`src/rtl/load_store_unit.sv`:
```
// Memory-access stage: turns one ALU load/store request into a registered
// req/ack bus transaction and returns load data or a timeout error to writeback.
module load_store_unit #(
  parameter int DATA_WIDTH     = 16,
  parameter int ADDR_WIDTH     = 16,
  parameter int TIMEOUT_CYCLES = 15
) (
  input  logic                  clk,
  input  logic                  reset,
  input  logic                  reqValid,
  output logic                  reqReady,
  input  logic                  reqWrite,
  input  logic [ADDR_WIDTH-1:0] reqAddress,
  input  logic [DATA_WIDTH-1:0] reqWdata,
  output logic                  memReq,
  output logic                  memWe,
  output logic [ADDR_WIDTH-1:0] memAddress,
  output logic [DATA_WIDTH-1:0] memWdata,
  input  logic                  memAck,
  input  logic [DATA_WIDTH-1:0] memRdata,
  output logic                  respValid,
  output logic [DATA_WIDTH-1:0] respData,
  output logic                  respErr,
  output logic                  stall
);

  localparam int CW = $clog2(TIMEOUT_CYCLES + 1);
  localparam logic [CW-1:0] LAST_COUNT = CW'(TIMEOUT_CYCLES - 1);

  typedef enum logic [1:0] {
    IDLE = 2'd0,
    BUS  = 2'd1,
    DONE = 2'd2
  } state_t;

  state_t                r_state;
  state_t                w_nextState;
  logic [CW-1:0]         r_count;
  logic                  r_memWe;
  logic [ADDR_WIDTH-1:0] r_memAddress;
  logic [DATA_WIDTH-1:0] r_memWdata;
  logic [DATA_WIDTH-1:0] r_respData;
  logic                  r_respErr;
  logic                  w_accept;
  logic                  w_timeout;

  assign w_accept  = (r_state == IDLE) && reqValid;
  assign w_timeout = (r_count == LAST_COUNT);

  always_ff @(posedge clk) begin
    if (reset) begin
      r_state <= IDLE;
    end else begin
      r_state <= w_nextState;
    end
  end

  // An ack wins over the timeout when both land on the same bus cycle.
  always_comb begin
    w_nextState = r_state;
    case (r_state)
      IDLE: begin
        if (reqValid) begin
          w_nextState = BUS;
        end
      end
      BUS: begin
        if (memAck || w_timeout) begin
          w_nextState = DONE;
        end
      end
      DONE: begin
        w_nextState = IDLE;
      end
      default: begin
        w_nextState = IDLE;
      end
    endcase
  end

  // Bus-side registers are loaded only on acceptance, so they stay stable
  // for the whole BUS phase regardless of what upstream presents.
  always_ff @(posedge clk) begin
    if (reset) begin
      r_memWe      <= 1'b0;
      r_memAddress <= '0;
      r_memWdata   <= '0;
      r_count      <= '0;
    end else if (w_accept) begin
      r_memWe      <= reqWrite;
      r_memAddress <= reqAddress;
      r_memWdata   <= reqWdata;
      r_count      <= '0;
    end else if (r_state == BUS && !memAck && !w_timeout) begin
      r_count      <= r_count + CW'(1);
    end
  end

  // Response registers hold their value between transactions.
  always_ff @(posedge clk) begin
    if (reset) begin
      r_respData <= '0;
      r_respErr  <= 1'b0;
    end else if (r_state == BUS) begin
      if (memAck) begin
        r_respData <= r_memWe ? '0 : memRdata;
        r_respErr  <= 1'b0;
      end else if (w_timeout) begin
        r_respData <= '0;
        r_respErr  <= 1'b1;
      end
    end
  end

  assign reqReady   = (r_state == IDLE);
  assign stall      = !reqReady;
  assign memReq     = (r_state == BUS);
  assign respValid  = (r_state == DONE);
  assign memWe      = r_memWe;
  assign memAddress = r_memAddress;
  assign memWdata   = r_memWdata;
  assign respData   = r_respData;
  assign respErr    = r_respErr;

endmodule

```
`config.mk`:
```
export PLATFORM = ihp-sg13g2
export DESIGN_NAME = load_store_unit
export DESIGN_NICKNAME = d
export VERILOG_FILES = /design/src/rtl/load_store_unit.sv
export SDC_FILE = /design/constraint.sdc
export NUM_CORES = 1
export LEC_CHECK = 0
export BUFFER_PORTS_ARGS = -buffer_cell sg13g2_buf_2
export CAP_MARGIN = 20
export CORE_ASPECT_RATIO = 1.1
export CORE_MARGIN = 20
export CORE_UTILIZATION = 44
export DETAILED_ROUTE_END_ITERATION = 8
export PLACE_DENSITY = 0.87
export SLEW_MARGIN = 20
export SYNTH_ARGS = -nofsm -noshare
export SYNTH_HDL_FRONTEND = slang
export SYNTH_SLANG_ARGS = --single-unit
```
`constraint.sdc`:
```
create_clock -name clk -period 0.9 [get_ports clk]
set_clock_uncertainty 0.05 [all_clocks]
set_input_delay 0.045 -clock clk [delete_from_list [all_inputs] [get_ports clk]]
set_output_delay 0.045 -clock clk [all_outputs]
set_load 0.1 [all_outputs]
```
==> flow_summary.ini, run 1 <==
[finish]
antenna_cells = 0
final_core_util = 0.783
fin_nets = 556
syn_to_final_growth_pct = 72.8
fillCellCount = 394
final_cell_area_um2 = 7600
multi_input_area_um2 = 1700
drive_above_1_share = 0.471
final_cell_count_no_fill = 507
regArea_um2 = 2750

[floorplanning]
core-area_um2 = 9700
ioPinCount = 107
rows = 27
die_width_um = 135
die-area_um2 = 19600
tapCellCount = 0
die_h_um = 145
start_util = 0.453

[clocking]
cts_tree = built
cts_buffers = 9
clkTransAtPathRegs_ns = 0.05
clock_latency_ns = 0.23
cts.sinks = 56
clockBufferDepth = 2
cts_root_buf = buf_4
cts_max_level = 3

[timing]
holdWs_ns = 0.0286
setup_viol_count_final = 37
timing.setup.tns_ns = -1.10
worst_slack_ns = -0.0627
fin_crit_sh = 1.07
worst_pin_slew_ns = 0.272
period_minus_slack_ns = 0.963
drv_slew = 0
finalHoldViolCount = 0
drv_fanout = 0
relSlewSlack = 0.891
fmax_mhz = 1040
rsz0062_at_grt = yes

[status]
status = finished, violations left
violations = negative setup slack

[drt]
drc = 0
drtIter0Drc = 148
ant_nets = 0
post_drt_via_cell_ratio = 4.84
firstDrtPassIters = 4
postRouteWirelength_um = 12600
route.detailed.wl_per_inst_um = 24.8
vias = 2453

[hold_path]
min_path_type = in2reg
holdPathStages = 3

[placed_design]
placed_cell_area_um2 = 5910
hpwl_um = 8410
placed_cells = 434
port_buffers = 106
pre_cts_ws_ns = -0.0860
place_congestion = 0.533

[global_routing]
grt_antenna_before_repair = 0
grt_pass1_vias = 2438
grt_overflow = 0
grt_usage = 0.0797
grt_max_degree = 9
grt_pass1_wl_um = 17100

[worst_setup_path]
r2r-end = respData[11]
slowest_delay_ns = 0.20
path_buf_inv = 2
path_depth = 6
r2r_slack_ns = -0.06
path_max_fanout = 8
reg2reg_depth = 6
crit_path_cell_trace = nand2b_2 > nor4_2 > buf_2 > buf_8 > nand2_2 > o21ai_1
crit_end = respData[11]
crit_family = simple AND/OR/NAND/NOR gates
crit_path_start = r_state[1]
cp-end-kind = flop
path_class = reg2reg
cpMaxStageDelayCell = dfrbpq_2
required_ns = 0.95
timing.rr.start = r_state[1]
crit_path_start_kind = flop
crit_arrival_ns = 1.01

[synth]
muxShareOfSynthArea = 0
synthXorXnorAreaFrac = 0.00991
synth-seq-cells = 56
yosys.area_share.simple = 0.177
synthMostInstantiatedCell = nand2_1
synth_comb_area_leader = simple AND/OR/NAND/NOR gates
synth_compound_area_frac = 0.116
yosys_most_used_dff = dfrbpq_1
synth-seq-area-share = 0.624
synthTopCellsByCount = 84 x nand2_1, 56 x dfrbpq_1, 35 x a21oi_1, 22 x inv_1, 17 x o21ai_1
synth_area_per_cell_um2 = 17.4
synth_warnings = 1
synth_area_leaders = dfrbpq_1 62%, nand2_1 14%, a21oi_1 7.2%, o21ai_1 3.5%, inv_1 2.7%
yosysUniqueCellTypes = 22
synth_area_leader_cell = dfrbpq_1
synthCells = 252
synth_top_area_frac = 0.624
netlist_area_um2 = 4400

[flow_run]
cap_violations = 0

[power_and_ir_drop]
powerDensity_nw_per_um2 = 765
ir_drop_mv = 7.91
power.total_mw = 5.81
power_leakage_nw = 202
## cell usage in the layout, fill, tap and decap left out, types with 4 or more instances in the layout
| cell | netlist | layout |
|---|---|---|
| tiehi | 1 | 56 |
| buf_1 | 6 | 24 |
| buf_8 | 5 | 12 |
| buf_2 | 2 | 113 |
| a21oi_2 | 0 | 27 |
| inv_1 | 22 | 20 |
| buf_4 | 1 | 12 |
| o21ai_1 | 17 | 17 |
| nand2_2 | 1 | 58 |
| dfrbpq_2 | 0 | 6 |
| dfrbpq_1 | 56 | 50 |
| nor2_1 | 6 | 4 |
| dlygate4sd3_1 | 0 | 50 |
| nand2_1 | 84 | 27 |
| a21oi_1 | 35 | 8 |
## power by group
group / internal, mW / switching (mW) / total (mW)
combinational: 0.468 / 0.813 / 1.28
clock: 0.444 / 0.524 / 0.968
sequential: 3.52 / 0.0498 / 3.57
total: 4.43 / 1.39 / 5.81
## worst register-to-register path, stage delays in order (launching register included)
cell      delay [ns]
dfrbpq_2        0.20
nand2b_2        0.14
nor4_2          0.11
buf_2           0.14
buf_8           0.10
nand2_2         0.05
o21ai_1         0.05
## registers in the layout (all words and copies together) (netlist names)
name        cells
memAddress     16
memWdata       16
respData       16
r_count         4
r_state         2
memWe           1
respErr         1
## worst min-delay path by stage
stage / endpoint / slack, ns / start
finish: r_count[0] / 0.03 / memAck
global route: r_count[0] / 0.03 / memAck
CTS: r_count[0] / 0.03 / memAck
detailed placement: respData[8] / 0.17 / memRdata[8]
global placement: respData[8] / 0.16 / memRdata[8]
floorplan: respErr / 0.08 / memAck
## cell families (layout without fill, tap and decap cells)
logic type,after synthesis,in the layout
AO/OA/AOI/OAI,55,55
XOR/XNOR,3,3
buffers and inverters,36,236
flip-flops,56,56
other,1,56
AND/OR/NAND/NOR,101,101
## final cells by class
cell class              instances  share of cell area
tie cells                      56              0.0535
multi-input cells             159               0.224
clock buffers                  15              0.0229
inverters                      22              0.0167
repair buffers                199               0.321
flip-flops and latches         56               0.363
## repair_timing
| item | CTS | global route |
|---|---|---|
| endpoints found under the setup margin | 54 | 59 |
| setup buffers | 3 | 5 |
| endpoints found under the hold margin | 50 | 0 |
| gates resized for setup | 23 | 98 |
| hold buffers | 50 | 0 |
| pin swaps | 5 | 45 |
## layer usage
metal / part of all wire / track usage / routed length [um] / up-vias
Metal1: - / - / - / 1305
Metal3: 0.37 / 0.106 / 4660 / 56
Metal5: 0.00048 / 0 / 6 / -
Metal4: 0.023 / 0.00187 / 288 / 4
Metal2: 0.61 / 0.224 / 7640 / 1088
(Power assumes the default switching activity.)
==> run 2: changes to the inputs <==
Settings changed: PLACE_DENSITY 0.87 to 0.84.
==> run 2 against run 1 <==
Against the previous run: the flow still finishes with violations (negative setup slack); sequential power about the same; sequential share of layout area grew 0.15 points; count of clock-buffer cells in the layout grew 1; die area did not move; critical path depth unchanged; critical endpoint is now memAddress[12]; highest routed layer unchanged.
==> flow_summary.ini, run 2 (synthesis results as in run 1) <==
[hold_path]
hp-start = memAck
holdPathStages = 3
min_path_type = in2reg
min_to = r_count[0]

[worst_setup_path]
reg2reg_depth = 6
path_buf_inv = 2
cpMaxStageDelayCell = dfrbpq_2
crit_path_cell_trace = nor2_2 > and2_1 > buf_8 > buf_16 > nand2_2 > a21oi_2
slowest_delay_ns = 0.20
path_max_fanout = 8
path_class = reg2reg
r2r_slack_ns = -0.06
r2r-end = memAddress[12]
required_ns = 0.96
crit_path_start_kind = flop
timing.rr.start = r_state[0]
crit_family = simple AND/OR/NAND/NOR gates
cp-end-kind = flop
crit_arrival_ns = 1.02

[timing]
fmax_mhz = 1040
setup_viol_count_final = 42
period_minus_slack_ns = 0.964
finalHoldViolCount = 0
drv_slew = 0
fin_crit_sh = 1.07
worst_pin_slew_ns = 0.238
relSlewSlack = 0.905
worst_slack_ns = -0.0637
rsz0062_at_grt = yes
drv_fanout = 0
timing.setup.tns_ns = -0.868

[finish]
final_core_util = 0.779
final_cell_mix = 107 x buf_2, 56 x tiehi, 52 x dfrbpq_1
fin_nets = 553
syn_to_final_growth_pct = 71.8
final_common_cell = buf_2
final_cell_count_no_fill = 505
drive_above_1_share = 0.424
antenna_cells = 0

[floorplanning]
die-area_um2 = 19600
start_util = 0.453
rows = 27
die_width_um = 135
die_h_um = 145
core-area_um2 = 9700
ioPinCount = 107
tapCellCount = 0

[clocking]
cts_root_buf = buf_4
cts_tree = built
cts_buffers = 9
cts.sinks = 56
clock_latency_ns = 0.24
cts_max_level = 3
clkTransAtPathRegs_ns = 0.05
clockBufferDepth = 2

[status]
violations = negative setup slack
status = finished, violations left

[power_and_ir_drop]
powerDensity_nw_per_um2 = 772
power.total_mw = 5.83
power_leakage_nw = 212
ir_drop_mv = 10.7

[flow_run]
cap_violations = 0

[drt]
postRouteWirelength_um = 12300
drtIter0Drc = 135
ant_nets = 0
firstDrtPassIters = 4
drc = 0
vias = 2507
route.detailed.wl_per_inst_um = 24.4
post_drt_via_cell_ratio = 4.96

[global_routing]
grt_overflow = 0
grt_pass1_vias = 2505
grt_max_degree = 9
grt_usage = 0.0792
grt_pass1_wl_um = 17000
grt_antenna_before_repair = 0

[placed_design]
placed_cells = 432
hpwl_um = 8260
pre_cts_ws_ns = -0.0552
port_buffers = 106
place_congestion = 0.577
## run 2: cell count changes in the layout (fill, tap and decap cells not counted), moves of 2 or more
cell,previous run,this run
buf_1,24,26
buf_2,113,107
buf_4,12,16
dfrbpq_2,6,4
nand2_1,27,43
buf_16,3,6
dfrbpq_1,50,52
nand2_2,58,42
buf_8,12,6
## run 2: worst max-delay path by stage
stage / startpoint / end / slack (ns) / cells past startpoint
after floorplan: r_state[0] / memAddress[13] / -0.28 / 6
after global placement: r_state[1] / r_count[3] / -0.02 / 6
after detailed placement: r_state[0] / memAddress[15] / -0.06 / 6
after CTS: r_state[1] / respData[7] / -0.03 / 5
after global routing: r_state[0] / memAddress[12] / -0.12 / 6
final: r_state[0] / memAddress[12] / -0.06 / 6
## run 2: cell type report
type | count | area (um^2)
tie | 56 | 406
inverter | 22 | 129
timing repair buffer | 196 | 2460
clock buffer | 16 | 181
multi-input combinational | 159 | 1630
sequential | 56 | 2750
fill | 357 | 2150
## run 2: per-stage QoR
step / cell area (um^2) / hold WS, ns
floorplan: 4870 / 0.0766
global placement: 5950 / 0.161
detailed placement: 5950 / 0.165
CTS: 7160 / 0.0253
global route: 7550 / 0.0390
finish: 7550 / 0.0444
## run 2: tightest hold or removal path: cells and delay by family
kind | cells | cell delay, ns
AO/OA/AOI/OAI | 2 | 0.17
buffers and inverters | 1 | 0.08
## run 2: timing repair
| item | 4_1_cts | 5_1_grt |
|---|---|---|
| endpoints found under the setup margin | 44 | 60 |
| endpoints found under the hold margin | 50 | 0 |
| pin swaps | 13 | 41 |
| setup buffers | 1 | 5 |
| gates resized for setup | 30 | 61 |
| hold buffers | 51 | 0 |
## run 2: power by group
part	switching (mW)	internal, mW
combinational	0.802	0.466
sequential	0.0458	3.51
clock	0.547	0.456
## run 2: routing by layer
metal / up-vias / GRT usage / wire length (um)
Metal5: - / 0 / 12
Metal4: 2 / 0.00234 / 487
Metal3: 76 / 0.112 / 4870
Metal2: 1129 / 0.213 / 6930
Metal1: 1300 / - / -
==> run 3: changes to the inputs <==
Settings changed: ABC_AREA from default to 1, CORE_UTILIZATION 44 to 45, PLACE_DENSITY 0.84 to 0.85.
==> run 3 against run 2 <==
Against the previous run: the run still ends with negative setup slack unresolved; setup slack worse by 0.038 ns; non-clock buffer count is 18 higher; worst hold slack worse by 0.021 ns; combinational power is 13% higher; maximum frequency is 3.8% lower.
==> flow_summary.ini, run 3 <==
[synth]
synth_compound_area_frac = 0.138
synthXorXnorAreaFrac = 0.00623
yosysUniqueCellTypes = 21
yosys.area_share.simple = 0.175
yosys_most_used_dff = dfrbpq_1
synth_comb_area_leader = simple AND/OR/NAND/NOR gates
synth_warnings = 1
synth_area_leaders = dfrbpq_1 59%, a21oi_1 7.2%, o21ai_1 6.6%, nand2_2 5.1%, inv_1 4.6%
synth_area_per_cell_um2 = 16.8
synth_top_area_frac = 0.589
synthMostInstantiatedCell = dfrbpq_1
synthTopCellsByCount = 56 x dfrbpq_1, 39 x inv_1, 37 x a21oi_1, 34 x o21ai_1, 23 x nand2_1
netlist_area_um2 = 4660
synth-seq-cells = 56
muxShareOfSynthArea = 0
synth-seq-area-share = 0.589
synth_area_leader_cell = dfrbpq_1
synthCells = 278

[placed_design]
hpwl_um = 8470
placed_cell_area_um2 = 6380
pre_cts_ws_ns = -0.0177
port_buffers = 106
place_congestion = 0.578

[worst_setup_path]
r2r_slack_ns = -0.10
timing.rr.start = r_state[0]
r2r-end = r_count[2]
crit_path_start_kind = flop
path_max_fanout = 4
reg2reg_depth = 5
required_ns = 0.95
crit_arrival_ns = 1.06
path_class = reg2reg
cp-end-kind = flop

[clocking]
cts.sinks = 56
cts_root_buf = buf_4
clock_latency_ns = 0.23
cts_tree = built
clockBufferDepth = 2
clkTransAtPathRegs_ns = 0.05
cts_max_level = 3
cts_buffers = 9

[timing]
rsz0062_at_grt = yes
worst_pin_slew_ns = 0.227
setup_viol_count_final = 28
fmax_mhz = 998
drv_fanout = 0
finalHoldViolCount = 0
relSlewSlack = 0.910
holdWs_ns = 0.0233
fin_crit_sh = 1.11
worst_slack_ns = -0.102
period_minus_slack_ns = 1.00
drv_slew = 0

[global_routing]
grt_max_degree = 9
grt_pass1_vias = 2680
grt_pass1_wl_um = 18000
grt_overflow = 0
grt_antenna_before_repair = 0
grt_usage = 0.0807

[flow_run]
cap_violations = 0

[hold_path]
holdPathStages = 3
min_to = r_state[1]
min_path_type = in2reg
hp-start = reset

[drt]
route.detailed.wl_per_inst_um = 23.4
vias = 2637
postRouteWirelength_um = 12800
dr_wl_metal4_um = 412
firstDrtPassIters = 4
wl_metal2_um = 7470
drc = 0
wl_metal3_um = 4920
ant_nets = 0
post_drt_via_cell_ratio = 4.81
drtIter0Drc = 173

[finish]
drive_above_1_share = 0.403
final_common_cell = buf_2
multi_input_area_um2 = 1660
final_cell_area_um2 = 8000
antenna_cells = 0
final_cell_mix = 112 x buf_2, 56 x tiehi, 50 x dlygate4sd3_1, 50 x dfrbpq_1, 36 x nand2_2
final_core_util = 0.813
regArea_um2 = 2750
fillCellCount = 363
syn_to_final_growth_pct = 71.8
fin_nets = 596

[floorplanning]
tapCellCount = 0
die_h_um = 147
start_util = 0.473
die_width_um = 137
core-area_um2 = 9850
die-area_um2 = 20100
ioPinCount = 107
rows = 27

[power_and_ir_drop]
power_leakage_nw = 196
clock_power_share = 0.164
swShare = 0.244
powerDensity_nw_per_um2 = 748
p_switching_mw = 1.46
power.total_mw = 5.98
p_comb_frac = 0.239
ir_drop_mv = 10.6
internal_power_mw = 4.53
power_frac_seq = 0.597

[status]
status = finished, violations left
violations = negative setup slack
## run 3: changes by cell type after synthesis, moves of 3 or more
| cell | previous run | this run |
|---|---|---|
| inv_1 | 22 | 39 |
| nand2_1 | 84 | 23 |
| nand2_2 | 1 | 22 |
| nand3_1 | 2 | 18 |
| nor2_2 | 0 | 3 |
| nor2b_1 | 2 | 17 |
| o21ai_1 | 17 | 34 |
## run 3: cells by family after synthesis
logic type / Yosys count
XOR/XNOR: 2
AO/OA/AOI/OAI: 71
other: 1
AND/OR/NAND/NOR: 90
buffers and inverters: 58
flip-flops: 56
## run 3: per-layer routing
metal	track usage	part of all wire	vias to the layer above
Metal3	0.114	0.38	62
Metal4	0	0.032	0
Metal1	-	-	1414
Metal2	0.224	0.58	1161
Metal5	0	0	-
## run 3: worst max-delay path, stage by stage, from the launching register on
cell and delay [ns]:
dfrbpq_2 0.22, inv_2 0.04, nor2_2 0.11, nand4_1 0.20
xor2_1 0.16, nor2_1 0.10
## run 3: per-stage QoR
stage / setup TNS [ns] / std cells
finish: -0.551 / 548
global route: -3.41 / 548
CTS: -0.326 / 536
detailed placement: -0.0177 / 466
global placement: 0 / 466
floorplan: -18.47 / 333
## run 3: worst max path at each step
stage,from,endpoint,cells past startpoint
after global placement,r_count[2],respData[14],9
after CTS,r_count[3],respData[3],9
after detailed placement,r_count[2],respData[3],9
after floorplan,r_state[0],respData[10],7
after global routing,r_state[0],r_count[2],5
final,r_state[0],r_count[2],5
## run 3: power by group through the flow
stage               clock network (mW)  registers, mW  logic (mW)
floorplan                            0           4.08       0.368
global placement                     0           3.61        1.07
detailed placement                   0           3.62        1.08
CTS                               1.02           3.57        1.24
global route                      1.10           3.58        1.50
finish                           0.980           3.58        1.43
## run 3: final cells by class
type / count / share of cell area
clock buffers: 16 / 0.0227
flip-flops and latches: 56 / 0.344
tie cells: 56 / 0.0508
repair buffers: 214 / 0.342
inverters: 43 / 0.0324
multi-input cells: 163 / 0.207
## run 3: what timing repair did
item | 4_1_cts | 5_1_grt
endpoints found under the hold margin | 50 | 0
hold buffers | 50 | 0
setup buffers | 4 | 13
resized for setup | 14 | 53
setup endpoints to repair | 22 | 54
pin swaps | 6 | 19
cloned | 0 | 0
